### config.mk
export PLATFORM = asap7
export DESIGN_NAME = la_rstseq
export DESIGN_NICKNAME = d
export VERILOG_FILES = /design/src/rtl/la_rstseq.sv
export SDC_FILE = /design/constraint.sdc
export NUM_CORES = 1
export LEC_CHECK = 0
export ABC_AREA = 1
export BUFFER_PORTS_ARGS = -buffer_cell BUFx3_ASAP7_75t_R
export CAP_MARGIN = 20
export CORE_AREA = 1 1 6.8 7
export CORNER = WC
export DETAILED_ROUTE_END_ITERATION = 6
export DIE_AREA = 0 0 7.8 8
export PLACE_DENSITY = 0.55
export SYNTH_ARGS = -nofsm -noshare
export SYNTH_HDL_FRONTEND = slang
export SYNTH_SLANG_ARGS = --single-unit
### constraint.sdc
# times in ps, capacitances in fF
create_clock -name clk -period 840 [get_ports clk]
set_input_delay 84 -clock clk [delete_from_list [all_inputs] [get_ports clk]]
set_output_delay 84 -clock clk [all_outputs]
set_load 3 [all_outputs]
### src/rtl/la_rstseq.sv
// Multi-channel reset sequencer: async assert, synchronised and staggered release
// of N active-low reset channels, with a software re-sequence request.
module la_rstseq #(
  parameter     PROP   = "DEFAULT",
  parameter int STAGES = 2,
  parameter int N      = 4,
  parameter int GAP    = 8,
  parameter int HOLD   = 4,
  parameter int RND    = 1
) (
  input  logic         clk,
  input  logic         nrst_in,
  input  logic         swrst_req,
  output logic [N-1:0] nrst_out,
  output logic         ready
);

  localparam int CMAX = (GAP > HOLD) ? GAP : HOLD;
  localparam int CW   = $clog2(CMAX) + 1;
  localparam int IW   = $clog2(N) + 1;

  if (STAGES < 2 || N < 1 || GAP < 1 || HOLD < 1 || RND < 0) begin : g_bad_cfg
    $error("la_rstseq %s: illegal parameter set", PROP);
  end

  // In simulation an optional extra stage models metastability-resolution jitter.
`ifdef SIM
  localparam int XTRA = (RND != 0) ? 1 : 0;
`else
  localparam int XTRA = 0;
`endif

  typedef enum logic [1:0] {
    S_IDLE,
    S_SEQ,
    S_DONE,
    S_HOLD
  } state_t;

  logic [STAGES-1+XTRA:0] sync_q, sync_d;
  logic                   rs;
  state_t                 state_q, state_d;
  logic [CW-1:0]          cnt_q, cnt_d;
  logic [IW-1:0]          idx_q, idx_d;
  logic [N-1:0]           out_q, out_d;
  logic                   ready_q, ready_d;
  logic                   start_rel;
  logic                   go_hold;

  always_comb begin
    sync_d = {sync_q[STAGES-2+XTRA:0], 1'b1};
  end

  always_ff @(posedge clk or negedge nrst_in) begin
    if (!nrst_in) begin
      sync_q <= '0;
    end else begin
      sync_q <= sync_d;
    end
  end

`ifdef SIM
  logic rnd_sel_q;
  always_ff @(posedge clk or negedge nrst_in) begin
    if (!nrst_in) begin
      rnd_sel_q <= 1'b0;
    end else begin
      rnd_sel_q <= (XTRA != 0) ? 1'($urandom) : 1'b0;
    end
  end
  assign rs = rnd_sel_q ? sync_q[STAGES-1+XTRA] : sync_q[STAGES-1];
`else
  assign rs = sync_q[STAGES-1];
`endif

  always_comb begin
    state_d   = state_q;
    cnt_d     = cnt_q;
    idx_d     = idx_q;
    out_d     = out_q;
    ready_d   = ready_q;
    start_rel = 1'b0;
    go_hold   = 1'b0;
    unique case (state_q)
      S_IDLE: begin
        start_rel = rs;
      end
      S_SEQ: begin
        if (swrst_req) begin
          go_hold = 1'b1;
        end else if (cnt_q == CW'(GAP - 1)) begin
          for (int k = 0; k < N; k++) begin
            if (idx_q == IW'(k)) out_d[k] = 1'b1;
          end
          idx_d = idx_q + IW'(1);
          cnt_d = '0;
          if (idx_q == IW'(N - 1)) begin
            state_d = S_DONE;
            ready_d = 1'b1;
          end
        end else begin
          cnt_d = cnt_q + CW'(1);
        end
      end
      S_DONE: begin
        go_hold = swrst_req;
      end
      S_HOLD: begin
        if (cnt_q != CW'(HOLD - 1)) cnt_d = cnt_q + CW'(1);
        start_rel = !swrst_req && (cnt_q == CW'(HOLD - 1));
      end
    endcase

    // A release (from IDLE or after HOLD) always restarts with channel 0.
    if (start_rel) begin
      out_d    = '0;
      out_d[0] = 1'b1;
      idx_d    = IW'(1);
      cnt_d    = '0;
      state_d  = (N == 1) ? S_DONE : S_SEQ;
      ready_d  = (N == 1);
    end

    // Software request overrides any release scheduled for the same edge.
    if (go_hold) begin
      out_d   = '0;
      ready_d = 1'b0;
      cnt_d   = '0;
      idx_d   = '0;
      state_d = S_HOLD;
    end
  end

  always_ff @(posedge clk or negedge nrst_in) begin
    if (!nrst_in) begin
      state_q <= S_IDLE;
      cnt_q   <= '0;
      idx_q   <= '0;
      out_q   <= '0;
      ready_q <= 1'b0;
    end else begin
      state_q <= state_d;
      cnt_q   <= cnt_d;
      idx_q   <= idx_d;
      out_q   <= out_d;
      ready_q <= ready_d;
    end
  end

  assign nrst_out = out_q;
  assign ready    = ready_q;

endmodule
## Word level (Yosys, flattened, before mapping)

Cells that the tools add are included.

| operators by class | value |
|---|---|
| $add $sub $neg | 2 |
| equality and inequality tests | 12 |
| multiplexer cells | 34 |
| reductions and logical operators | 17 |

Operator list:

| operator | number |
|---|---|
| 4-bit 2-to-1 mux | 10 |
| 3-bit nonzero test | 6 |
| 4-bit AND reduction | 4 |
| 3-bit 2-to-1 mux | 5 |
| 2-bit 2-to-1 mux | 6 |
| 1-bit 2-to-1 mux | 10 |
| 4-bit != test, second input constant | 2 |
| 4-bit one-hot mux with 2 select lines | 1 |
| 3-bit by 2-bit == test with 1-bit output, second input constant | 2 |
| 3-bit AND reduction | 2 |
| 4-bit by 1-bit adder with 4-bit output, second input constant | 1 |
| 2-bit == test, second input constant | 2 |
| 4-bit by 2-bit == test with 1-bit output, second input constant | 1 |
| 4-bit by 3-bit == test with 1-bit output, second input constant | 1 |
| 4-bit by 2-bit != test with 1-bit output, second input constant | 1 |
| 1-bit one-hot mux with 2 select lines | 2 |
| 4-bit nonzero test | 1 |
| 3-bit by 1-bit adder with 3-bit output, second input constant | 1 |
| 3-bit by 1-bit == test with 1-bit output, second input constant | 1 |
| 3-bit zero test | 1 |
| 3-bit by 1-bit != test with 1-bit output, second input constant | 1 |
| 2-bit by 1-bit == test with 1-bit output, second input constant | 1 |
| 2-bit zero test | 1 |
| 1-bit logical AND | 1 |
| 1-bit zero test | 1 |

| storage, ports and cells | value |
|---|---|
| bits in registers | 16 |
| bits of input ports | 3 |
| output and inout port bits | 5 |
| logic and storage cells | 74 |

## Longest topological paths before layout

Gate-level depths: netlist of run 1.

| logic depth | value |
|---|---|
| depth in word-level cells | 7 |
| mapped depth | 7 |
| gate-level depth less buffers | 7 |

## Least setup slack after synthesis of run 1

No wires, ideal clock.

| timing path | value |
|---|---|
| path type | reg2reg |
| start | reg state_q[0] |
| end | reg state_q[0] |
| setup time | 36.4 ps |
| arrival | 329.7 ps |
| data required time | 803.6 ps |
| setup slack | 474.0 ps |
| stages on the path, launching flop included | 6 |
| path buffers | 0 |
| period minus slack after synthesis | 366.0 ps |
| cells stage by stage | DFFASRHQNx1 AND2x2 OR3x1 NAND2x2 INVx2 NAND2x1 |

| on the way | value |
|---|---|
| word-level cells in the longest chain between the ends | 4 |
| elaborated cells on any way between the ends | 13 |
| classes of those cells | eq/ne: 4; mux: 4; reduce/logical: 5 |

Ends and longest elaborated chain:

| element | RTL line | RTL |
|---|---|---|
| start, declared | 42 | `state_t state_q, state_d;` |
| start signal, assigned | 142 | `state_q <= state_d;` |
| 2-bit == test, or another cell as far along | 84 | `unique case (state_q)` |
| 1-bit one-hot mux with 2 select lines | 84 |  |
| 3-bit by 1-bit != test with 1-bit output (no source line), or another cell as far along | n/a |  |
| 4-bit AND reduction (no source line) or 2-bit 2-to-1 mux (tied branches) | n/a |  |

Several ways; a longest one is shown, not always the timed one.
A chain may end at the register's enable or synchronous reset.

## Final worst setup path of run 1

| timing path | value |
|---|---|
| start | reg state_q[0] |
| end | reg idx_q[2] |

| on the way | value |
|---|---|
| word-level cells in the longest chain between the ends | 4 |
| elaborated cells on any way between the ends | 12 |
| classes of those cells | eq/ne: 4; mux: 4; reduce/logical: 4 |

Ends and longest elaborated chain:

| element | RTL line | RTL |
|---|---|---|
| 2-bit == test, or another cell as far along | 84 |  |
| 1-bit one-hot mux with 2 select lines | 84 |  |
| 3-bit by 1-bit != test with 1-bit output (no source line), or another cell as far along | n/a |  |
| 3-bit AND reduction (no source line) or 3-bit 2-to-1 mux (tied branches) | n/a |  |
| end signal, assigned | 144 | `idx_q <= idx_d;` |
| end, declared | 44 | `logic [IW-1:0] idx_q, idx_d;` |

Several ways; a longest one is shown, not always the timed one.

==> impl_metrics.csv, run 1 <==
group,metric,value,unit
floorplan,rows,21,
clocking,clock-sinks,15,
status,status,"finished, final reports clean",
sta,worst_slew_pin_slew,106,ps
critical_path,critPathMaxFanout,10,
sta,fin_crit,386,ps
drt,wl_per_cell,1.16,microns
sta,period_share,0.460,
layout,antenna_cells,0,
clocking,cts_setup_buffers,0,
clocking,ctsLongestPathBuffers,2,
power,vdd_drop_max,2120,uV
global_routing,grt_use_total,0.0419,
sta,fmax,2.59,GHz
sta,drv_slew,0,
sta,finClkSkew,5.02,ps
global_routing,first_global_vias,776,
drt,viasPerCell,4.70,
synth,ys_async_sr_fraction,1.00,
layout,area_growth,21.4,%
place,gp_congestion,0.477,
layout,final_nets,122,
synth,synth-xor-area-share,0.0127,
clocking,htree_levels,1,
drt,drc,0,
synth,synthAdderAreaFrac,0,
synth,synth.distinct_cells,19,
synth,synth_comb_area_leader,"simple AND/OR/NAND/NOR gates",
place,hpwl,150,microns
job,maxCapViolCount,0,
sta,setup-violations-final,0,
power,fin_total_pwr,0.0000600,W
synth,ys_seq_area_frac,0.449,
critical_path,cp_data_arrival_time,418,ps
drt,drtPass1Iterations,2,
synth,syn_inst,93,
synth,synth-compound-area-share,0.127,
synth,ys_seq_elements,15,
sta,hold_violations,0,
power,p_leak,148,nW
place,portBuffers,7,
synth,synth_top_area_cell,"DFFASRHQNx1",
global_routing,grt_max_degree,16,
drt,drt_iter0_markers,11,
floorplan,die_w,7.80,microns
critical_path,start_kind,"flip-flop",
clocking,cts_tree,"built",
clocking,ctsHoldBuffers,0,
sta,slew_headroom,0.669,
layout,drive_gt1_frac,0.212,
clocking,clk_latency,63,ps
global_routing,overflow,0,
sta,setup-tns-final,0,ps
min_path,hp-class,"input pin to asynchronous set/reset pin",
clocking,clockRootBuffer,"BUFx2",
synth,synthSimpleGateAreaFrac,0.334,
clocking,path_clk_slew,42,ps
clocking,cts_resized,0,
synth,synth_top_area_frac,0.449,
floorplan,dieArea,62.4,sq um
synth,syn_avg_cell_area,0.136,sq um
clocking,numCtsBuffers,3,
sta,grt_setup_unrepaired,"false",
floorplan,start_util,0.390,
drt,via_count,752,
floorplan,die_h,8,microns
floorplan,coreArea,32.5,sq um
critical_path,critPathCaptureType,"flip-flop",
critical_path,crit_required,871,ps
drt,routed_wl,185,microns
drt,ant_nets,0,
power,p_per_area,3900,nW/um^2
critical_path,path_class,"flip-flop to flip-flop",
synth,yosysWarnings,1,
synth,synth-main-ff-cell,"DFFASRHQNx1",
global_routing,grt_first_pass_wirelength,337,microns
floorplan,pin_count,8,
synth,ys_top_cells_by_area,"DFFASRHQNx1 45%, NAND2x1 9.0%, NOR2x1 7.6%",
synth,syn-cell-area,12.7,sq um
==> cell usage in the layout (no fill, tap or decap) <==
| cell | instances |
|---|---|
| INVx1 | 17 |
| TIEHIx1 | 16 |
| DFFASRHQNx1 | 15 |
| NAND2x1 | 13 |
| NOR2x1 | 11 |
| AOI21x1 | 7 |
| BUFx3 | 7 |
| AND2x2 | 6 |
| OAI21x1 | 5 |
| BUFx2 | 4 |
| NOR3x1 | 3 |
| INVx2 | 2 |
| NAND3x1 | 2 |
| OR3x1 | 2 |
| NAND2x2 | 2 |
| OA21x2 | 2 |
| NOR2x2 | 1 |
| AND3x1 | 1 |
| OR4x1 | 1 |
| XOR2x2 | 1 |
==> per-stage QoR <==
| step | hold slack (ps) | instance area (sq um) | setup WS, ps | util | instances |
|---|---|---|---|---|---|
| 5_1_grt | 10.2 | 15.4 | 438 | 0.473 | 160 |
| 3_3_place_gp | 68.3 | 15.1 | 460 | 0.465 | 156 |
| 3_5_place_dp | 69.3 | 15.1 | 455 | 0.465 | 156 |
| 6_report | 13.2 | 15.4 | 454 | 0.473 | 160 |
| 4_1_cts | 12.9 | 15.4 | 450 | 0.473 | 160 |
| 2_1_floorplan | 55.8 | 13.3 | 474 | - | 108 |
==> cells in the mapped netlist, types with 2 or more instances <==
cell type,number
INVx1,17
DFFASRHQNx1,15
NAND2x1,13
NOR2x1,11
AOI21x1,7
AND2x2,6
OAI21x1,5
NOR3x1,3
INVx2,2
NAND2x2,2
NAND3x1,2
OA21x2,2
OR3x1,2
==> critical path: stages (launching register included) <==
cell and delay [ps]:
DFFASRHQNx1 134, NOR2x2 42, NAND2x2 26, NOR2x1 25, AOI21x1 41, NAND2x2 54, AOI21x1 31
==> report_power, final <==
part	total [W]	leakage (nW)	switching (W)	internal (W)
clock network	0.00000899	3.77	0.00000522	0.00000376
registers	0.0000233	33.5	0.00000450	0.0000188
logic	0.0000277	110	0.0000159	0.0000117
==> metal layers <==
layer / share of wire / global-route usage / routed length [microns] / up-vias
M6: 0 / 0 / 0 / 0
M1: - / - / - / 315
M4: 0.070 / 0.0156 / 13 / 4
M3: 0.50 / 0.0798 / 92 / 21
M7: 0 / 0 / 0 / -
M2: 0.41 / 0.0938 / 75 / 412
M5: 0.022 / 0.0179 / 4 / 0
==> cells by family (layout without fill, tap and decap cells) <==
family / after synthesis / after routing
other: 1 / 16
buffers and inverters: 20 / 30
xor gates and xnor gates: 1 / 1
DFF: 15 / 15
AOI/OAI and AO/OA: 14 / 14
and+or+nand+nor: 42 / 42
==> cell type report <==
cell class / count / area (sq um)
Fill cell: 183 / 17.1
Multi-Input combinational cell: 57 / 5.99
Sequential cell: 15 / 5.69
Tap cell: 42 / 1.22
Inverter: 19 / 0.860
Tie cell: 16 / 0.700
Timing Repair Buffer: 7 / 0.612
Clock buffer: 4 / 0.292
==> worst paths after layout <==
check                            from     endpoint  slack, ps  depth (start not counted)
min reg2reg                 sync_q[0]    sync_q[1]         69                          1
min                           nrst_in     cnt_q[3]         13                          1
max                        state_q[0]     idx_q[2]        454                          6
min in group clk            sync_q[0]    sync_q[1]         69                          1
max in group asynchronous     nrst_in  nrst_out[0]        801                          1
max reg2reg                state_q[0]     idx_q[2]        454                          6
==> registers in the layout (all words and copies together), names as in the netlist <==
register,cells
nrst_out,4
sync_q,2
state_q,2
cnt_q,4
idx_q,3
Power figures use the tool's default switching activity.
==> run 2: changes to the inputs <==
Settings changed: ABC_AREA 1 to 0, CORE_AREA 1 1 6.8 7 to 1 1 7 7.2, DIE_AREA 0 0 7.8 8 to 0 0 8 8.2, PLACE_DENSITY 0.55 to 0.57.
Clock period 840 ps to 325 ps, I/O delays scaled along.
==> run 2 against run 1 <==
  * Cell count up 8.8%
  * Highest routed layer unchanged
  * Critical endpoint is now idx_q[1]
  * Setup slack got worse by 480 ps
  * Non-clock buffer count up 24
  * Synthesized cell count fell by 6.5%
  * The run now ends with negative setup slack unresolved
  * Register-to-register slack got worse by 480 ps
  * Largest power group unchanged
  * Fmax rose by 11%
  * Core utilization rose by 2.9 points
==> impl_metrics.csv, run 2 <==
group,metric,value,unit
clocking,clk_latency,63,ps
critical_path,reg2reg_slack,-23,ps
place,placed_cells,166,
critical_path,cp_cell_sequence,"NOR2x2, AND4x2, AOI221x1, BUFx6f, OA211x2",
sta,fin_crit,348,ps
critical_path,rr_startpoint,"state_q[0]",
critical_path,critPathMaxFanout,10,
floorplan,start_util,0.380,
job,maxCapViolCount,0,
global_routing,grt_max_degree,16,
global_routing,grt_use_total,0.0512,
clocking,cts_tree,"built",
layout,area_growth,32.2,%
critical_path,cp_top_family,"flip-flops",
sta,fmax,2.87,GHz
power,fin_total_pwr,0.000182,W
floorplan,coreArea,35.3,sq um
place,gp_congestion,0.460,
synth,ys_async_sr_fraction,1.00,
status,status,"complete, but fails checks",
layout,final_nets,134,
critical_path,path_class,"flip-flop to flip-flop",
layout,layout.cells.most_common,"BUFx2",
sta,timing.final.ws_setup,-23.4,ps
layout,drive_gt1_frac,0.462,
power,p_leak,183,nW
critical_path,cp_data_arrival_time,406,ps
drt,ant_nets,0,
sta,worst_slew_pin_slew,99.8,ps
floorplan,die_w,8,microns
clocking,numCtsBuffers,3,
critical_path,max_stage_delay,122,ps
synth,syn-cell-area,13.4,sq um
clocking,clock-sinks,15,
critical_path,start_kind,"flip-flop",
global_routing,grt_first_pass_wirelength,422,microns
drt,wl_per_cell,1.42,microns
drt,drc,0,
place,hpwl,185,microns
clocking,htree_levels,1,
critical_path,crit_required,383,ps
sta,period_share,1.07,
drt,drtPass1Iterations,2,
synth,synth.distinct_cells,36,
synth,syn_avg_cell_area,0.154,sq um
sta,drv_slew,0,
synth,synth_top_area_frac,0.424,
sta,slew_headroom,0.688,
power,p_per_area,10300,nW/um^2
global_routing,overflow,0,
drt,routed_wl,247,microns
synth,ys_seq_area_frac,0.424,
synth,yosys-top-cells-count,"15 x DFFASRHQNx1, 14 x INVx1, 6 x NAND2x1",
min_path,hp-class,"input pin to flip-flop",
synth,ys_top_cells_by_area,"DFFASRHQNx1 42%, INVx1 4.6%, OA211x2 4.4%",
sta,grt_setup_unrepaired,"true",
floorplan,rows,22,
status,violations,"negative setup slack",
floorplan,dieArea,65.6,sq um
drt,viasPerCell,5.71,
synth,yosysWarnings,1,
critical_path,crit_path_top_delay_cell,"DFFASRHQNx1",
drt,via_count,993,
layout,fin_cells,174,
place,portBuffers,7,
layout,most-common-layout-cells,"18 x BUFx2, 16 x TIEHIx1, 15 x DFFASRHQNx1",
synth,ys_seq_elements,15,
critical_path,crit_buf_inv,1,
drt,drt_iter0_markers,37,
sta,setup-violations-final,12,
global_routing,first_global_vias,942,
clocking,clockRootBuffer,"BUFx2",
synth,synth-main-ff-cell,"DFFASRHQNx1",
floorplan,pin_count,8,
sta,hold_violations,0,
synth,syn_inst,87,
floorplan,die_h,8.20,microns
clocking,path_clk_slew,41,ps
synth,synth_top_area_cell,"DFFASRHQNx1",
critical_path,critPathCaptureType,"flip-flop",
sta,finClkSkew,4.92,ps
power,vdd_drop_max,2860,uV
clocking,ctsLongestPathBuffers,2,
min_path,hold_start,"swrst_req",
layout,antenna_cells,0,
synth,synth.most_common_cell,"DFFASRHQNx1",
critical_path,crit_start,"state_q[0]",
==> run 2: changes by cell type in the layout (fill, tap and decap cells not counted), moves of 4 or more <==
cell | previous run | this run
BUFx2 | 4 | 18
NOR2x1 | 11 | 0
BUFx3 | 7 | 14
NAND2x1 | 13 | 6
AOI21x1 | 7 | 1
OA211x2 | 0 | 5
OAI21x1 | 5 | 0
AND2x2 | 6 | 2
AO21x1 | 0 | 4
INVx1 | 17 | 13
==> run 2: kinds of logic after synthesis <==
family | synth area share
xor gates and xnor gates | 0.0239
other | 0.00326
buffers and inverters | 0.119
DFF | 0.424
AOI/OAI and AO/OA | 0.223
and+or+nand+nor | 0.207
==> run 2: worst register-to-register path, stage delays in order, from the launching register on <==
cell,delay (ps)
DFFASRHQNx1,122
NOR2x2,27
AND4x2,69
AOI221x1,33
BUFx6f,42
OA211x2,50
==> run 2: timing repair <==
action | CTS | global route
setup endpoints to repair | 13 | 13
hold buffers | 2 | 0
hold endpoints to repair | 15 | 0
gates resized for setup | 5 | 2
setup buffers | 2 | 0
pin swaps | 5 | 5
==> run 2: cell type report <==
class	count	area [sq um]
fillers	193	17.6
inverters	14	0.627
repair buffers	31	2.68
multi-input cells	50	6.44
clock buffers	4	0.292
flip-flops and latches	15	5.69
tie cells	16	0.700
well taps	44	1.28
==> run 2: worst paths after layout <==
| kind | end | cells past startpoint |
|---|---|---|
| min in group asynchronous | idx_q[2] | 3 |
| max | idx_q[1] | 5 |
| min reg2reg | sync_q[1] | 1 |
| max in group asynchronous | cnt_q[2] | 3 |
| max reg2reg | idx_q[1] | 5 |
| min | idx_q[0] | 3 |
==> run 2: through the flow <==
| stage | worst slack, ps | TNS, ps | utilization | instance area [sq um] | hold slack, ps |
|---|---|---|---|---|---|
| after global placement | -21.3 | -169 | 0.474 | 16.7 | 40.1 |
| after detailed placement | -25.4 | -174 | 0.474 | 16.7 | 41.0 |
| final | -23.4 | -209 | 0.502 | 17.7 | 14.4 |
| after floorplan | -85.5 | -659 | - | 14.0 | 4.25 |
| after global routing | -30.9 | -291 | 0.502 | 17.7 | 10.0 |
| after CTS | -23.4 | -226 | 0.501 | 17.7 | 12.4 |
==> run 2: report_power, final <==
part	internal, W	switching [W]
logic	0.0000558	0.0000509
clock network	0.00000972	0.0000133
registers	0.0000459	0.00000660
==> run 2: per-layer routing <==
metal  vias to the layer above  track usage  part of all wire  routed length (microns)
M4                          11       0.0141             0.057                       14
M2                         548        0.101              0.37                       91
M6                           0            0                 0                        0
M7                           -            0                 0                        0
M1                         382            -                 -                        -
M5                           0       0.0251             0.036                        9
M3                          52        0.110              0.53                      132
==> run 3: changes to the inputs <==
Settings changed: CORE_AREA 1 1 7 7.2 to 3 3 8.9 9.1, DIE_AREA 0 0 8 8.2 to 0 0 11.9 12.1, PLACE_DENSITY 0.57 to 0.58.
==> run 3 against run 2 <==
  * The flow still finishes with violations (negative setup slack)
  * Core utilization grew 3.4 points
  * Die area rose by 120%
  * Sequential cell count unchanged
  * Sequential share of layout area stayed put
  * Hold slack got worse by 2.3 ps
  * Clock skew increased by 0.63 ps
  * Register-to-register slack worse by 7 ps
  * Design area unchanged
  * Total power shrank 1.2%
  * Critical path depth unchanged
==> impl_metrics.csv, run 3 (same netlist as run 2, synthesis figures left out) <==
group,metric,value,unit
status,status,"complete, but fails checks",
status,violations,"negative setup slack",
sta,hold_violations,0,
critical_path,cp_data_arrival_time,414,ps
global_routing,overflow,0,
floorplan,start_util,0.405,
job,maxCapViolCount,0,
drt,via_count,975,
critical_path,cp_cell_sequence,"NOR2x2, AND4x2, AOI221x1, BUFx6f, OA211x2",
layout,antenna_cells,0,
global_routing,grt_use_total,0.0228,
sta,hold_ws,12.0,ps
critical_path,crit_required,383,ps
floorplan,coreArea,33.1,sq um
min_path,holdPathStages,3,
critical_path,crit_buf_inv,1,
drt,ant_nets,0,
drt,dr_wl_m3,138,microns
drt,drtPass1Iterations,2,
floorplan,dieArea,144,sq um
sta,drv_slew,0,
min_path,hold_start,"swrst_req",
drt,drt_iter0_markers,14,
drt,wl_m4,13,microns
place,hpwl,190,microns
layout,final_core_util,0.536,
floorplan,die_w,11.9,microns
global_routing,grt_max_degree,16,
clocking,htree_levels,1,
sta,setup-tns-final,-278,ps
sta,fmax,2.81,GHz
clocking,clock-sinks,15,
sta,slew_headroom,0.683,
place,dpl_cell_area,16.5,sq um
critical_path,rr_worst_depth,5,
clocking,clk_latency,64,ps
critical_path,crit_path_top_delay_cell,"DFFASRHQNx1",
global_routing,first_global_vias,985,
power,fin_total_pwr,0.000180,W
min_path,whs_endpoint,"idx_q[0]",
critical_path,start_kind,"flip-flop",
min_path,hp-class,"input pin to flip-flop",
sta,grt_setup_unrepaired,"true",
power,vdd_drop_max,6620,uV
sta,finClkSkew,5.55,ps
drt,viasPerCell,5.70,
floorplan,die_h,12.1,microns
clocking,ctsLongestPathBuffers,2,
critical_path,max_stage_delay,123,ps
layout,drive_gt1_frac,0.450,
sta,timing.final.ws_setup,-30.5,ps
drt,m2Wirelength,98,microns
critical_path,cp_top_family,"flip-flops",
critical_path,rr_startpoint,"state_q[0]",
layout,area_growth,32.2,%
layout,nFillCells,185,
layout,final_nets,133,
critical_path,reg2reg_slack,-31,ps
sta,fin_crit,356,ps
power,p_per_area,10200,nW/um^2
clocking,clockRootBuffer,"BUFx2",
drt,wl_per_cell,1.50,microns
power,p_leak,187,nW
sta,period_share,1.09,
layout,most-common-layout-cells,"18 x BUFx2, 16 x TIEHIx1, 15 x DFFASRHQNx1",
layout,layout.cells.most_common,"BUFx2",
critical_path,path_class,"flip-flop to flip-flop",
global_routing,grt_first_pass_wirelength,439,microns
drt,drc,0,
critical_path,critPathCaptureType,"flip-flop",
drt,highest_layer,"M5",
critical_path,r2r-end,"cnt_q[0]",
sta,worst_slew_pin_slew,101,ps
critical_path,critPathMaxFanout,10,
drt,routed_wl,257,microns
layout,stdcell_area,17.7,sq um
clocking,path_clk_slew,43,ps
floorplan,pin_count,8,
floorplan,rows,21,
sta,setup-violations-final,13,
clocking,numCtsBuffers,3,
clocking,cts_tree,"built",
place,portBuffers,7,
place,gp_congestion,0.468,
## run 3: cell count changes in the layout (fill, tap and decap cells not counted), sizes merged
| cell | previous run | this run |
|---|---|---|
| BUF | 35 | 34 |
## run 3: routing by layer
layer / vias to the layer above / track usage
M1: 380 / -
M2: 551 / 0.0465
M3: 35 / 0.0483
M4: 9 / 0.00847
M5: 0 / 0.00636
M6: 0 / 0
M7: - / 0
## run 3: worst max path at each step
stage / from / end / slack (ps) / cells after the start
2_1_floorplan: state_q[0] / cnt_q[0] / -85 / 6
3_3_place_gp: cnt_q[1] / nrst_out[0] / -25 / 4
3_5_place_dp: cnt_q[1] / nrst_out[0] / -26 / 4
4_1_cts: state_q[0] / cnt_q[0] / -27 / 5
5_1_grt: state_q[0] / cnt_q[0] / -36 / 5
6_report: state_q[0] / cnt_q[0] / -31 / 5
## run 3: what timing repair did
item	4_1_cts	5_1_grt
hold endpoints to repair	15	0
pin swaps	7	5
hold buffers	2	0
gates cloned	0	0
setup buffers	3	0
gates resized for setup	8	0
endpoints found under the setup margin	12	13
## run 3: where the power goes
group	switching, W	total, W	internal [W]
sequential	0.00000558	0.0000515	0.0000459
clock	0.0000137	0.0000234	0.00000973
combinational	0.0000515	0.000105	0.0000537
## run 3: worst min-delay path, stage by stage
cell and delay, ps:
BUFx3 25, AOI22x1 16, AO21x1 31
## run 3: final cells by class
class                   instances  area, sq um  share of cell area
clock buffers                   4        0.292              0.0165
inverters                      14        0.612              0.0346
multi-input cells              50         6.55               0.370
flip-flops and latches         15         5.69               0.321
well taps                      42         1.22              0.0691
tie cells                      16        0.700              0.0395
repair buffers                 30         2.65               0.150
## run 3: per-stage QoR
step	instances	setup WS (ps)
floorplan	102	-85.5
global placement	162	-24.7
detailed placement	162	-26.2
CTS	171	-26.7
global route	171	-35.7
finish	171	-30.5
